**src/rtl/hazard_controller.sv**
```systemverilog
// rtl/hazard_controller.sv - LEGv8 five-stage hazard, freeze, flush and forwarding controller
module hazard_controller #(
  parameter int COUNT_W = 16
) (
  input  logic               clk,
  input  logic               rst,
  input  logic               id_valid,
  input  logic [4:0]         id_rs1,
  input  logic [4:0]         id_rs2,
  input  logic               id_uses_rs2,
  input  logic [4:0]         ex_rd,
  input  logic [4:0]         mem_rd,
  input  logic [4:0]         wb_rd,
  input  logic               ex_reg_write,
  input  logic               mem_reg_write,
  input  logic               wb_reg_write,
  input  logic               ex_mem_read,
  input  logic [4:0]         ex_rs1,
  input  logic [4:0]         ex_rs2,
  input  logic               branch_taken,
  input  logic               mem_busy,
  output logic               pc_write,
  output logic               if_id_write,
  output logic               id_ex_bubble,
  output logic               flush_if_id,
  output logic               flush_id_ex,
  output logic               flush_ex_mem,
  output logic               ex_mem_write,
  output logic               mem_wb_write,
  output logic [1:0]         forward_a,
  output logic [1:0]         forward_b,
  output logic [COUNT_W-1:0] stall_cycles,
  output logic [COUNT_W-1:0] flush_events
);

  typedef enum logic [1:0] {
    RUN      = 2'd0,
    LU_HOLD  = 2'd1,
    MEM_WAIT = 2'd2
  } state_t;

  localparam logic [4:0]         XZR     = 5'd31;
  localparam logic [COUNT_W-1:0] CNT_MAX = '1;

  state_t state, state_next;
  logic   load_use;
  logic   lu_service;
  logic   flush_all;

  // XZR as a destination never produces a dependency.
  function automatic logic [1:0] fwd_sel(
    input logic [4:0] src,
    input logic       m_we,
    input logic [4:0] m_rd,
    input logic       w_we,
    input logic [4:0] w_rd
  );
    if (m_we && m_rd != XZR && m_rd == src)
      return 2'b10;
    else if (w_we && w_rd != XZR && w_rd == src)
      return 2'b01;
    else
      return 2'b00;
  endfunction

  always_comb begin
    load_use = id_valid && ex_mem_read && ex_reg_write && ex_rd != XZR &&
               (ex_rd == id_rs1 || (id_uses_rs2 && ex_rd == id_rs2));
    // The held cycle after a bubble must advance so the stall lasts exactly one cycle.
    lu_service = load_use && state != LU_HOLD;
  end

  always_ff @(posedge clk or posedge rst) begin
    if (rst)
      state <= RUN;
    else
      state <= state_next;
  end

  always_comb begin
    state_next = RUN;
    case (state)
      RUN, LU_HOLD, MEM_WAIT: begin
        if (mem_busy)
          state_next = MEM_WAIT;
        else if (branch_taken)
          state_next = RUN;
        else if (lu_service)
          state_next = LU_HOLD;
        else
          state_next = RUN;
      end
      default: state_next = RUN;
    endcase
  end

  always_comb begin
    pc_write     = 1'b1;
    if_id_write  = 1'b1;
    id_ex_bubble = 1'b0;
    flush_all    = 1'b0;
    ex_mem_write = 1'b1;
    mem_wb_write = 1'b1;
    forward_a    = fwd_sel(ex_rs1, mem_reg_write, mem_rd, wb_reg_write, wb_rd);
    forward_b    = fwd_sel(ex_rs2, mem_reg_write, mem_rd, wb_reg_write, wb_rd);
    if (rst) begin
      pc_write     = 1'b0;
      if_id_write  = 1'b0;
      ex_mem_write = 1'b0;
      mem_wb_write = 1'b0;
      forward_a    = 2'b00;
      forward_b    = 2'b00;
    end else if (mem_busy) begin
      pc_write     = 1'b0;
      if_id_write  = 1'b0;
      ex_mem_write = 1'b0;
      mem_wb_write = 1'b0;
    end else if (branch_taken) begin
      flush_all    = 1'b1;
    end else if (lu_service) begin
      pc_write     = 1'b0;
      if_id_write  = 1'b0;
      id_ex_bubble = 1'b1;
    end
  end

  assign flush_if_id  = flush_all;
  assign flush_id_ex  = flush_all;
  assign flush_ex_mem = flush_all;

  always_ff @(posedge clk or posedge rst) begin
    if (rst) begin
      stall_cycles <= '0;
      flush_events <= '0;
    end else begin
      if (!pc_write && stall_cycles != CNT_MAX)
        stall_cycles <= stall_cycles + 1'b1;
      if (flush_all && flush_events != CNT_MAX)
        flush_events <= flush_events + 1'b1;
    end
  end

endmodule

```
**config.mk**
```make
export PLATFORM = ihp-sg13g2
export DESIGN_NAME = hazard_controller
export DESIGN_NICKNAME = d
export VERILOG_FILES = /design/src/rtl/hazard_controller.sv
export SDC_FILE = /design/constraint.sdc
export NUM_CORES = 1
export LEC_CHECK = 0
export ABC_AREA = 1
export BUFFER_PORTS_ARGS = -buffer_cell sg13g2_buf_1
export CAP_MARGIN = 20
export CORE_MARGIN = 22
export CORE_UTILIZATION = 51
export DETAILED_ROUTE_END_ITERATION = 10
export HOLD_SLACK_MARGIN = 0.12
export MAX_ROUTING_LAYER = Metal4
export PLACE_DENSITY = 0.81
export SLEW_MARGIN = 20
export SYNTH_ARGS = -nofsm -noshare
export SYNTH_HDL_FRONTEND = slang
export SYNTH_SLANG_ARGS = --single-unit
```
**constraint.sdc**
```tcl
create_clock -name clk -period 1.85 [get_ports clk]
set_input_delay 0.0925 -clock clk [delete_from_list [all_inputs] [get_ports clk]]
set_output_delay 0.0925 -clock clk [all_outputs]
set_load 0.05 [all_outputs]
```
# == After elaboration in Yosys (flattened, before gate mapping) ==
# Index checks and enable logic that the tools add are counted.
# totals
register_bits,34
input_bits,45
output_inout_bits,44
elab_cells,60
# op_classes
n_addsub,2
eq_ne,14
muxes,23
reduce_logical,18
# ops
operator,n
$add A16 B1 Y16 const B,2
$ne A16 B16 Y1 const B,2
$eq A5 B5 Y1,6
$mux W1,17
$ne A5 B5 Y1 const B,3
$logic_and A1 B1 Y1,14
$mux W2,6
$reduce_or A3 Y1,1
$eq A2 B1 Y1 const B,1
$eq A2 B2 Y1 const B,1
$logic_not A2 Y1,1
$ne A2 B1 Y1 const B,1
$logic_not A1 Y1,1
$logic_or A1 B1 Y1,1

# == Longest topological paths before layout ==
# Gate-level depths: netlist of the first run.
# depth
depth_word,11
ltp_mapped,13
ltp_nobuf,12

# == Least setup slack after synthesis of the first run ==
# No wires, ideal clock.
# synth_timing
kind,reg-to-reg
from,register flush_events[0]
to,register flush_events[2]
t_arrival_ns,1.708
slack_ns,0.014
path_stages_with_launch,14
path_buffers,1
period_less_slack_ns,1.836
cell_sequence,dfrbpq_1 -> nand3_1 -> nor2_1 -> nand2_1 -> nor2b_1 -> nand2_1 -> nor3_1 -> nand4_1 -> nor2_1 -> nand2_2 -> nand2_2 -> buf_8 -> nand2_1 -> o21ai_1
# synth_between
elab_chain_cells,2
# synth_lines
element,line,source
"start, declared",33,output logic [COUNT_W-1:0] flush_events
"start signal, assigned",139,flush_events <= flush_events + 1'b1;
"parallel branches: the longest is 2 deep, another holds $add A16 B1 Y16",-,
# Parallel ways; which one is timed is not known.
# A chain may end at the register's enable or synchronous reset.

# == Worst setup path in the final report of the first run ==
# layout_timing
from,register flush_events[1]
to,register flush_events[14]
# The elaborated chain is that of the path after synthesis.

==> metrics.txt, run 1 <==
# TYPE chip_impl_metric gauge
chip_impl_info{name="yosys-top-cells-area",value="dfrbpq_1 (42%), nand3_1 (9.6%), xor2_1 (9.1%)"} 1
chip_impl_metric{name="post-layout-total-power",unit="W"} 0.002048
chip_impl_info{name="worstSetupStartpointType",value="flop"} 1
chip_impl_metric{name="vias",unit=""} 2029
chip_impl_metric{name="post_route_cells_drive_above_1_share",unit="%"} 5.670
chip_impl_info{name="yosys_most_used_dff",value="dfrbpq_1"} 1
chip_impl_metric{name="path_clk_slew",unit="ns"} 0.04
chip_impl_metric{name="grt_first_pass_wirelength",unit="um"} 13320
chip_impl_metric{name="clock_latency",unit="ns"} 0.22
chip_impl_metric{name="core.rowCount",unit=""} 23
chip_impl_metric{name="p_per_area",unit="mW/mm^2"} 420.1
chip_impl_metric{name="cts.htree.levels",unit=""} 3
chip_impl_metric{name="synth-compound-area-share",unit="%"} 5.520
chip_impl_metric{name="yosysSeqAreaShare",unit="%"} 41.88
chip_impl_metric{name="nets_finish",unit=""} 429
chip_impl_metric{name="vias_in_the_first_global_route",unit=""} 2040
chip_impl_metric{name="number_of_antenna_violations_at_the_first_check_in_global_routing",unit=""} 0
chip_impl_metric{name="postLayoutCoreUtil",unit="%"} 63.84
chip_impl_metric{name="area.growth.synth_to_final",unit="%"} 22.58
chip_impl_metric{name="clock_path_buffers",unit=""} 2
chip_impl_metric{name="synth.mux.area_fraction",unit="%"} 0
chip_impl_metric{name="filler_cell_count",unit=""} 410
chip_impl_info{name="timing.setup.critical_path_class",value="reg2reg"} 1
chip_impl_metric{name="detail_route.wl_per_cell",unit="um"} 22.53
chip_impl_metric{name="largest_incremental_delay_on_the_critical_path",unit="ns"} 0.23
chip_impl_metric{name="cellLeakagePower",unit="nW"} 192.6
chip_impl_metric{name="fanout_violations",unit=""} 0
chip_impl_metric{name="floorplan.core_area",unit="sq mm"} 0.007637
chip_impl_info{name="timing.critical_path.slowest_stage_cell",value="dfrbpq_1"} 1
chip_impl_metric{name="finalSetupViolCount",unit=""} 0
chip_impl_metric{name="top_level_pins",unit=""} 89
chip_impl_metric{name="netlist_area",unit="sq mm"} 0.003977
chip_impl_metric{name="die_ht",unit="um"} 132.3
chip_impl_metric{name="drt_drc_violations_left",unit=""} 0
chip_impl_metric{name="yosys_register_bits",unit=""} 34
chip_impl_metric{name="worst_slew_pin_slew",unit="ns"} 0.2413
chip_impl_metric{name="antenna_violating_nets_post_route",unit=""} 0
chip_impl_metric{name="port_buffers",unit=""} 88
chip_impl_metric{name="data_arrival_time_of_the_critical_path",unit="ns"} 1.83
chip_impl_metric{name="timing_max_transition_violations_final",unit=""} 0
chip_impl_info{name="outcome",value="completed"} 1
chip_impl_metric{name="reg2regPathDepth",unit=""} 12
chip_impl_metric{name="drt_iter0_drc",unit=""} 110
chip_impl_info{name="timing.hold.worst.class",value="in2reg"} 1
chip_impl_metric{name="dp_hpwl",unit="um"} 7388
chip_impl_metric{name="synth_cells",unit=""} 269
chip_impl_metric{name="drv.max_cap_violation_count",unit=""} 0
chip_impl_metric{name="post_synth_xor_area_fraction",unit="%"} 17.52
chip_impl_info{name="yosysMostFrequentCell",value="nand3_1"} 1
chip_impl_metric{name="clock_sink_count",unit=""} 34
chip_impl_metric{name="grt_overflow_total",unit=""} 0
chip_impl_metric{name="finalClockSkew",unit="ns"} 0.004551
chip_impl_metric{name="antenna_cells_inserted",unit=""} 0
chip_impl_metric{name="period_share",unit="%"} 93.72
chip_impl_metric{name="hold_depth",unit=""} 5
chip_impl_metric{name="avgViaCountPerCell",unit=""} 5.229
chip_impl_metric{name="die_width",unit="um"} 132.3
chip_impl_info{name="critPathCaptureType",value="flop"} 1
chip_impl_metric{name="netlist_cell_types",unit=""} 22
chip_impl_metric{name="required",unit="ns"} 1.95
chip_impl_metric{name="postRouteWirelength",unit="um"} 8742
chip_impl_metric{name="syn-num-nets",unit=""} 314
chip_impl_metric{name="area.sequential",unit="sq mm"} 0.001666
chip_impl_info{name="tritoncts",value="built"} 1
chip_impl_metric{name="gp_congestion",unit=""} 0.7191
chip_impl_metric{name="vdd_ir_drop_max",unit="uV"} 3576
chip_impl_metric{name="initial_core_util",unit="%"} 52.08
chip_impl_info{name="worstPathCellList",value="nand3_1 > nor2_1 > nand2_1 > nor2b_1 > nand2_2 > nor3_2 > nand4_1 > nor2_2 > buf_1 > nand3_1 > nor2_1 > a21oi_1"} 1
chip_impl_metric{name="maximum_number_of_pins_on_one_net_before_global_route_repair",unit=""} 9
chip_impl_metric{name="taps",unit=""} 0
chip_impl_metric{name="timing.final.hold_violations",unit=""} 0
chip_impl_metric{name="layout_min_cycle_time",unit="ns"} 1.734
chip_impl_metric{name="postSynthAreaPerCell",unit="sq um"} 14.79
chip_impl_metric{name="multiInputGateArea",unit="sq mm"} 0.002072
chip_impl_info{name="buffer_type_at_the_clock_tree_root",value="buf_4"} 1
chip_impl_info{name="post_synth_top_area_cell",value="dfrbpq_1"} 1
chip_impl_info{name="synth_top_cells_by_count",value="nand3_1 (42), dfrbpq_1 (34), nand2_1 (33), inv_1 (26), xor2_1 (25)"} 1
chip_impl_metric{name="global_route.usage.total",unit="%"} 9.662
chip_impl_info{name="main_combinational_cell_family_by_area_after_synthesis",value="simple AND/OR/NAND/NOR gates"} 1
chip_impl_metric{name="timing.critical_path.fanout_max",unit=""} 4
chip_impl_metric{name="maxClockFrequency",unit="MHz"} 576.8
chip_impl_metric{name="drt_first_pass_iters",unit=""} 4
chip_impl_metric{name="die-area",unit="sq mm"} 0.01751
chip_impl_metric{name="cts_inserted_buffers",unit=""} 9
chip_impl_metric{name="timing.max_slew.rel_slack",unit="%"} 90.38
chip_impl_metric{name="yosys.area.top_type_share",unit="%"} 41.88
chip_impl_metric{name="synth-warning-count",unit=""} 1
chip_impl_metric{name="synthSimpleGateAreaFrac",unit="%"} 28.70
[worst max-delay path: cells and delay by family, from the launching register on]
family / cells / cell delay [ns]
AOI/OAI and AO/OA: 1 / 0.08
and+or+nand+nor: 10 / 1.20
buffers and inverters: 1 / 0.10
DFF: 1 / 0.23
[logic make-up (layout without fill, tap and decap cells)]
family,count (synthesis),in the layout
compound gates,23,23
buf+inv,35,154
flops,34,34
xor+xnor,48,48
simple gates,129,129
[placed cells by master (no fill, tap or decap), drive strengths merged]
| master | instances |
|---|---|
| nand2 | 37 |
| and4 | 1 |
| nand4 | 8 |
| dlygate4sd3 | 1 |
| nor3 | 9 |
| nor4 | 2 |
| nand2b | 1 |
| dfrbpq | 34 |
| buf | 121 |
| nor2b | 11 |
| xor2 | 25 |
| o21ai | 15 |
| a221oi | 2 |
| and2 | 2 |
| nand3 | 42 |
| inv | 32 |
| nor2 | 16 |
| a21oi | 6 |
| xnor2 | 23 |
[routing by layer]
| layer | track usage (%) | up-vias | routed length (um) |
|---|---|---|---|
| Metal5 | - | - | 0 |
| Metal4 | 0.08047 | 0 | 131 |
| Metal3 | 9.994 | 23 | 3448 |
| Metal2 | 18.80 | 860 | 5163 |
| Metal1 | - | 1146 | - |
[report_power, final]
part           switching, W  internal [W]
Clock              0.000172      0.000188
Sequential        0.0000661       0.00112
Combinational      0.000338      0.000161
[metrics by stage]
step / hold WS, ns / worst slack, ns / cells / setup TNS [ns] / cell area [sq um]
floorplan: 0.1512 / 0.01395 / 269 / 0 / 3977
global placement: 0.2745 / 0.2071 / 370 / 0 / 4667
detailed placement: 0.2836 / 0.1073 / 370 / 0 / 4667
CTS: 0.1500 / 0.07467 / 386 / 0 / 4846
global route: 0.1679 / -0.001512 / 388 / -0.001697 / 4875
finish: 0.1561 / 0.1163 / 388 / 0 / 4875
[registers in the layout, summed over array words and instances, names as in the netlist]
name,cells
stall_cycles,16
state,2
flush_events,16
[final cells by class]
type | count | area share (%)
inverters | 26 | 2.903
repair buffers | 113 | 17.08
flip-flops and latches | 34 | 34.16
clock inverters | 6 | 0.6699
multi-input cells | 200 | 42.50
clock buffers | 9 | 2.680
[worst paths after layout]
kind	start	endpoint	slack [ns]
worst max-delay path	flush_events[1]$_DFFE_PP0P_	flush_events[14]$_DFFE_PP0P_	0.12
worst min-delay path	ex_reg_write	state[0]$_DFF_PP0_	0.16
worst max register to register	flush_events[1]$_DFFE_PP0P_	flush_events[14]$_DFFE_PP0P_	0.12
worst min register to register	flush_events[4]$_DFFE_PP0P_	flush_events[4]$_DFFE_PP0P_	0.30
max in group asynchronous	rst	flush_events[2]$_DFFE_PP0P_	1.08
min in group asynchronous	rst	stall_cycles[15]$_DFFE_PP0P_	0.28
[repair_timing]
action | CTS | global route
hold buffers | 1 | 0
hold endpoints to repair | 2 | 0
setup endpoints to repair | 0 | 12
gates resized for setup | 0 | 3
setup buffers | 0 | 2
Power figures use the tool's default switching activity.
==> inputs of run 2 (changes only) <==
--- a/config.mk
+++ b/config.mk
@@ -5,15 +5,14 @@
 export SDC_FILE = /design/constraint.sdc
 export NUM_CORES = 1
 export LEC_CHECK = 0
-export ABC_AREA = 1
 export BUFFER_PORTS_ARGS = -buffer_cell sg13g2_buf_1
 export CAP_MARGIN = 20
 export CORE_MARGIN = 22
-export CORE_UTILIZATION = 51
+export CORE_UTILIZATION = 50
 export DETAILED_ROUTE_END_ITERATION = 10
 export HOLD_SLACK_MARGIN = 0.12
 export MAX_ROUTING_LAYER = Metal4
-export PLACE_DENSITY = 0.81
+export PLACE_DENSITY = 0.82
 export SLEW_MARGIN = 20
 export SYNTH_ARGS = -nofsm -noshare
 export SYNTH_HDL_FRONTEND = slang
==> run 2 against run 1 <==
Net effect:
- hold slack improved by 0.034 ns
- maximum frequency increased by 5.1%
- clock power decreased by 1%
- global-route usage down 0.33 points
- routed wire length down 12%
- final cell count fell by 20%
- die area down 5.0%
- combinational power fell by 4%
- first-iteration DRC count down 21%
- critical path type is now reg2out
- largest cell class unchanged
- highest routed layer unchanged
==> metrics.txt, run 2 <==
# TYPE chip_impl_metric gauge
chip_impl_info{name="buffer_type_at_the_clock_tree_root",value="buf_4"} 1
chip_impl_metric{name="cts_inserted_buffers",unit=""} 9
chip_impl_metric{name="yosys.area.top_type_share",unit="%"} 46.18
chip_impl_metric{name="path_clk_slew",unit="ns"} 0.04
chip_impl_metric{name="largest_incremental_delay_on_the_critical_path",unit="ns"} 0.32
chip_impl_metric{name="postSynthAreaPerCell",unit="sq um"} 17.51
chip_impl_metric{name="cts.htree.levels",unit=""} 3
chip_impl_metric{name="timing_max_transition_violations_final",unit=""} 0
chip_impl_metric{name="detailed_place.area",unit="sq mm"} 0.004237
chip_impl_metric{name="cts_setup_buffers",unit=""} 0
chip_impl_metric{name="syn-num-nets",unit=""} 251
chip_impl_info{name="layout_common_cells",value="buf_1 (95), dfrbpq_1 (34), xor2_1 (26)"} 1
chip_impl_info{name="outcome",value="completed"} 1
chip_impl_metric{name="initial_core_util",unit="%"} 51.34
chip_impl_metric{name="core.rowCount",unit=""} 22
chip_impl_metric{name="metal2_usage",unit="%"} 16.21
chip_impl_metric{name="antenna_cells_inserted",unit=""} 0
chip_impl_info{name="crit_path_frequent_cell",value="buf_1"} 1
chip_impl_metric{name="floorplan.core_area",unit="sq mm"} 0.007025
chip_impl_metric{name="data_arrival_time_of_the_critical_path",unit="ns"} 1.56
chip_impl_metric{name="setup.reg_to_reg.worst_slack",unit="ns"} 0.35
chip_impl_info{name="grt-busiest-layer",value="Metal2"} 1
chip_impl_info{name="yosysMostFrequentCell",value="dfrbpq_1"} 1
chip_impl_metric{name="cts-hold-fix-buffers",unit=""} 1
chip_impl_metric{name="clock_latency",unit="ns"} 0.22
chip_impl_info{name="worstPathCellList",value="nand2b_1 > nand4_1 > a21o_1 > o21ai_1 > buf_1 > inv_1 > buf_1"} 1
chip_impl_metric{name="nets_finish",unit=""} 351
chip_impl_metric{name="postLayoutCoreUtil",unit="%"} 62.86
chip_impl_info{name="top_flop_regs",value="flush_events x16, stall_cycles x16, state x2"} 1
chip_impl_metric{name="post_cts.resized_instances",unit=""} 0
chip_impl_metric{name="timing.critical_path.fanout_max",unit=""} 8
chip_impl_info{name="yosys_most_used_dff",value="dfrbpq_1"} 1
chip_impl_info{name="post_synth_top_area_cell",value="dfrbpq_1"} 1
chip_impl_metric{name="layout_min_cycle_time",unit="ns"} 1.650
chip_impl_metric{name="number_of_antenna_violations_at_the_first_check_in_global_routing",unit=""} 0
chip_impl_metric{name="holdWs",unit="ns"} 0.1903
chip_impl_metric{name="period_share",unit="%"} 89.21
chip_impl_info{name="critPathCaptureType",value="primary output"} 1
chip_impl_metric{name="timing.final.hold_violations",unit=""} 0
chip_impl_metric{name="dp_hpwl",unit="um"} 6578
chip_impl_metric{name="taps",unit=""} 0
chip_impl_metric{name="maxClockFrequency",unit="MHz"} 605.9
chip_impl_info{name="synth_top_cells_by_count",value="dfrbpq_1 (34), xor2_1 (26), xnor2_1 (24), nand3_1 (15), and2_1 (11)"} 1
chip_impl_metric{name="clock_sink_count",unit=""} 34
chip_impl_metric{name="clock_path_buffers",unit=""} 2
chip_impl_metric{name="groute.layer.metal3.usage",unit="%"} 11.19
chip_impl_metric{name="vias",unit=""} 1738
chip_impl_metric{name="postRouteWirelength",unit="um"} 7735
chip_impl_info{name="timing.critical_path.slowest_stage_cell",value="o21ai_1"} 1
chip_impl_metric{name="avgViaCountPerCell",unit=""} 5.606
chip_impl_metric{name="netlist_cell_types",unit=""} 30
chip_impl_metric{name="synth-warning-count",unit=""} 1
chip_impl_metric{name="yosys_register_bits",unit=""} 34
chip_impl_metric{name="netlist_area",unit="sq mm"} 0.003607
chip_impl_metric{name="finalInstanceArea",unit="sq mm"} 0.004416
chip_impl_metric{name="post-layout-total-power",unit="W"} 0.002087
chip_impl_metric{name="vias_in_the_first_global_route",unit=""} 1851
chip_impl_metric{name="global_route.usage.total",unit="%"} 9.337
chip_impl_metric{name="final.setup.tns",unit="ns"} 0
chip_impl_info{name="tritoncts",value="built"} 1
chip_impl_metric{name="vdd_ir_drop_max",unit="uV"} 4529
chip_impl_metric{name="finalSetupViolCount",unit=""} 0
chip_impl_metric{name="cellLeakagePower",unit="nW"} 184.8
chip_impl_info{name="timing.hold.worst.class",value="in2reg"} 1
chip_impl_metric{name="drv.max_cap_violation_count",unit=""} 0
chip_impl_info{name="worstSetupStartpointType",value="flop"} 1
chip_impl_metric{name="p_per_area",unit="mW/mm^2"} 472.6
chip_impl_metric{name="antenna_violating_nets_post_route",unit=""} 0
chip_impl_metric{name="finalClockSkew",unit="ns"} 0.003507
chip_impl_metric{name="area.growth.synth_to_final",unit="%"} 22.43
chip_impl_metric{name="grt_first_pass_wirelength",unit="um"} 11950
chip_impl_metric{name="grt_overflow_total",unit=""} 0
chip_impl_info{name="timing.setup.critical_path_class",value="reg2out"} 1
chip_impl_metric{name="yosysSeqAreaShare",unit="%"} 46.18
chip_impl_info{name="grt_setup_unrepaired",value="no"} 1
chip_impl_metric{name="drt_first_pass_iters",unit=""} 4
chip_impl_metric{name="required",unit="ns"} 1.76
chip_impl_metric{name="post_route_cells_drive_above_1_share",unit="%"} 4.194
chip_impl_metric{name="fanout_violations",unit=""} 0
chip_impl_metric{name="die_width",unit="um"} 128.9
chip_impl_metric{name="grtUsagemetal4",unit="%"} 0
chip_impl_metric{name="reg2regPathDepth",unit=""} 7
chip_impl_metric{name="maximum_number_of_pins_on_one_net_before_global_route_repair",unit=""} 9
chip_impl_metric{name="worst_slew_pin_slew",unit="ns"} 0.3744
chip_impl_metric{name="die-area",unit="sq mm"} 0.01662
chip_impl_metric{name="gp_congestion",unit=""} 0.7421
chip_impl_metric{name="die_ht",unit="um"} 128.9
chip_impl_info{name="yosys-top-cells-area",value="dfrbpq_1 (46%), xor2_1 (10%), xnor2_1 (9.7%)"} 1
chip_impl_metric{name="detail_route.wl_per_cell",unit="um"} 24.95
chip_impl_metric{name="synth_cells",unit=""} 206
chip_impl_metric{name="timing.max_slew.rel_slack",unit="%"} 85.07
chip_impl_metric{name="hold_depth",unit=""} 4
chip_impl_metric{name="filler_cell_count",unit=""} 358
chip_impl_metric{name="top_level_pins",unit=""} 89
chip_impl_metric{name="drt_drc_violations_left",unit=""} 0
chip_impl_metric{name="drt_iter0_drc",unit=""} 87
chip_impl_info{name="commonest_non_fill_non_tap_cell_in_the_layout",value="buf_1"} 1
chip_impl_metric{name="port_buffers",unit=""} 88
==> run 2: final timing paths <==
| kind | start | to |
|---|---|---|
| worst max-delay path | state[1]$_DFF_PP0_ | if_id_write |
| min in group asynchronous | rst | stall_cycles[8]$_DFFE_PP0P_ |
| max in group asynchronous | rst | stall_cycles[10]$_DFFE_PP0P_ |
| worst max register to register | state[1]$_DFF_PP0_ | stall_cycles[2]$_DFFE_PP0P_ |
| worst min register to register | stall_cycles[9]$_DFFE_PP0P_ | stall_cycles[9]$_DFFE_PP0P_ |
| worst min-delay path | branch_taken | flush_events[0]$_DFFE_PP0P_ |
==> run 2: through the flow <==
| step | instances | setup WS, ns |
|---|---|---|
| 2_1_floorplan | 206 | 0.04635 |
| 3_3_place_gp | 294 | 0.4029 |
| 3_5_place_dp | 294 | 0.3044 |
| 4_1_cts | 310 | 0.2171 |
| 5_1_grt | 310 | 0.04611 |
| 6_report | 310 | 0.1997 |
==> run 2: final cells by class <==
| class | count | area, sq um | area share (%) |
|---|---|---|---|
| multi-input cells | 158 | 1843 | 41.74 |
| inverters | 7 | 38.10 | 0.8628 |
| flip-flops and latches | 34 | 1666 | 37.72 |
| clock buffers | 9 | 130.6 | 2.958 |
| repair buffers | 96 | 705.8 | 15.98 |
| clock inverters | 6 | 32.66 | 0.7395 |
==> run 2: cells by family (layout without fill, tap and decap cells) <==
family                    after synthesis  count (layout)  share of synthesized area, %
and+or+nand+nor                        88              88                         24.85
xor gates and xnor gates               50              50                         20.12
DFF                                    34              34                         46.18
AOI/OAI and AO/OA                      18              18                         5.129
buffers and inverters                  14             118                         2.716
muxes                                   2               2                         1.006
==> run 2: power by group <==
group          internal (W)  switching, W
logic              0.000141      0.000339
registers           0.00117     0.0000859
clock network      0.000188      0.000169
total               0.00149      0.000593
==> run 2: critical path: cells and delay by family (launching register included) <==
| kind | cells | cell delay (ns) |
|---|---|---|
| AO/OA/AOI/OAI | 2 | 0.48 |
| buffers and inverters | 3 | 0.46 |
| flip-flops | 1 | 0.18 |
| AND/OR/NAND/NOR | 2 | 0.22 |
==> run 2: routing by layer <==
metal	part of all wire, %	up-vias	routed length, um
Metal5	0	-	0
Metal4	1.5	0	116
Metal3	49	22	3820
Metal2	49	769	3798
Metal1	-	947	-
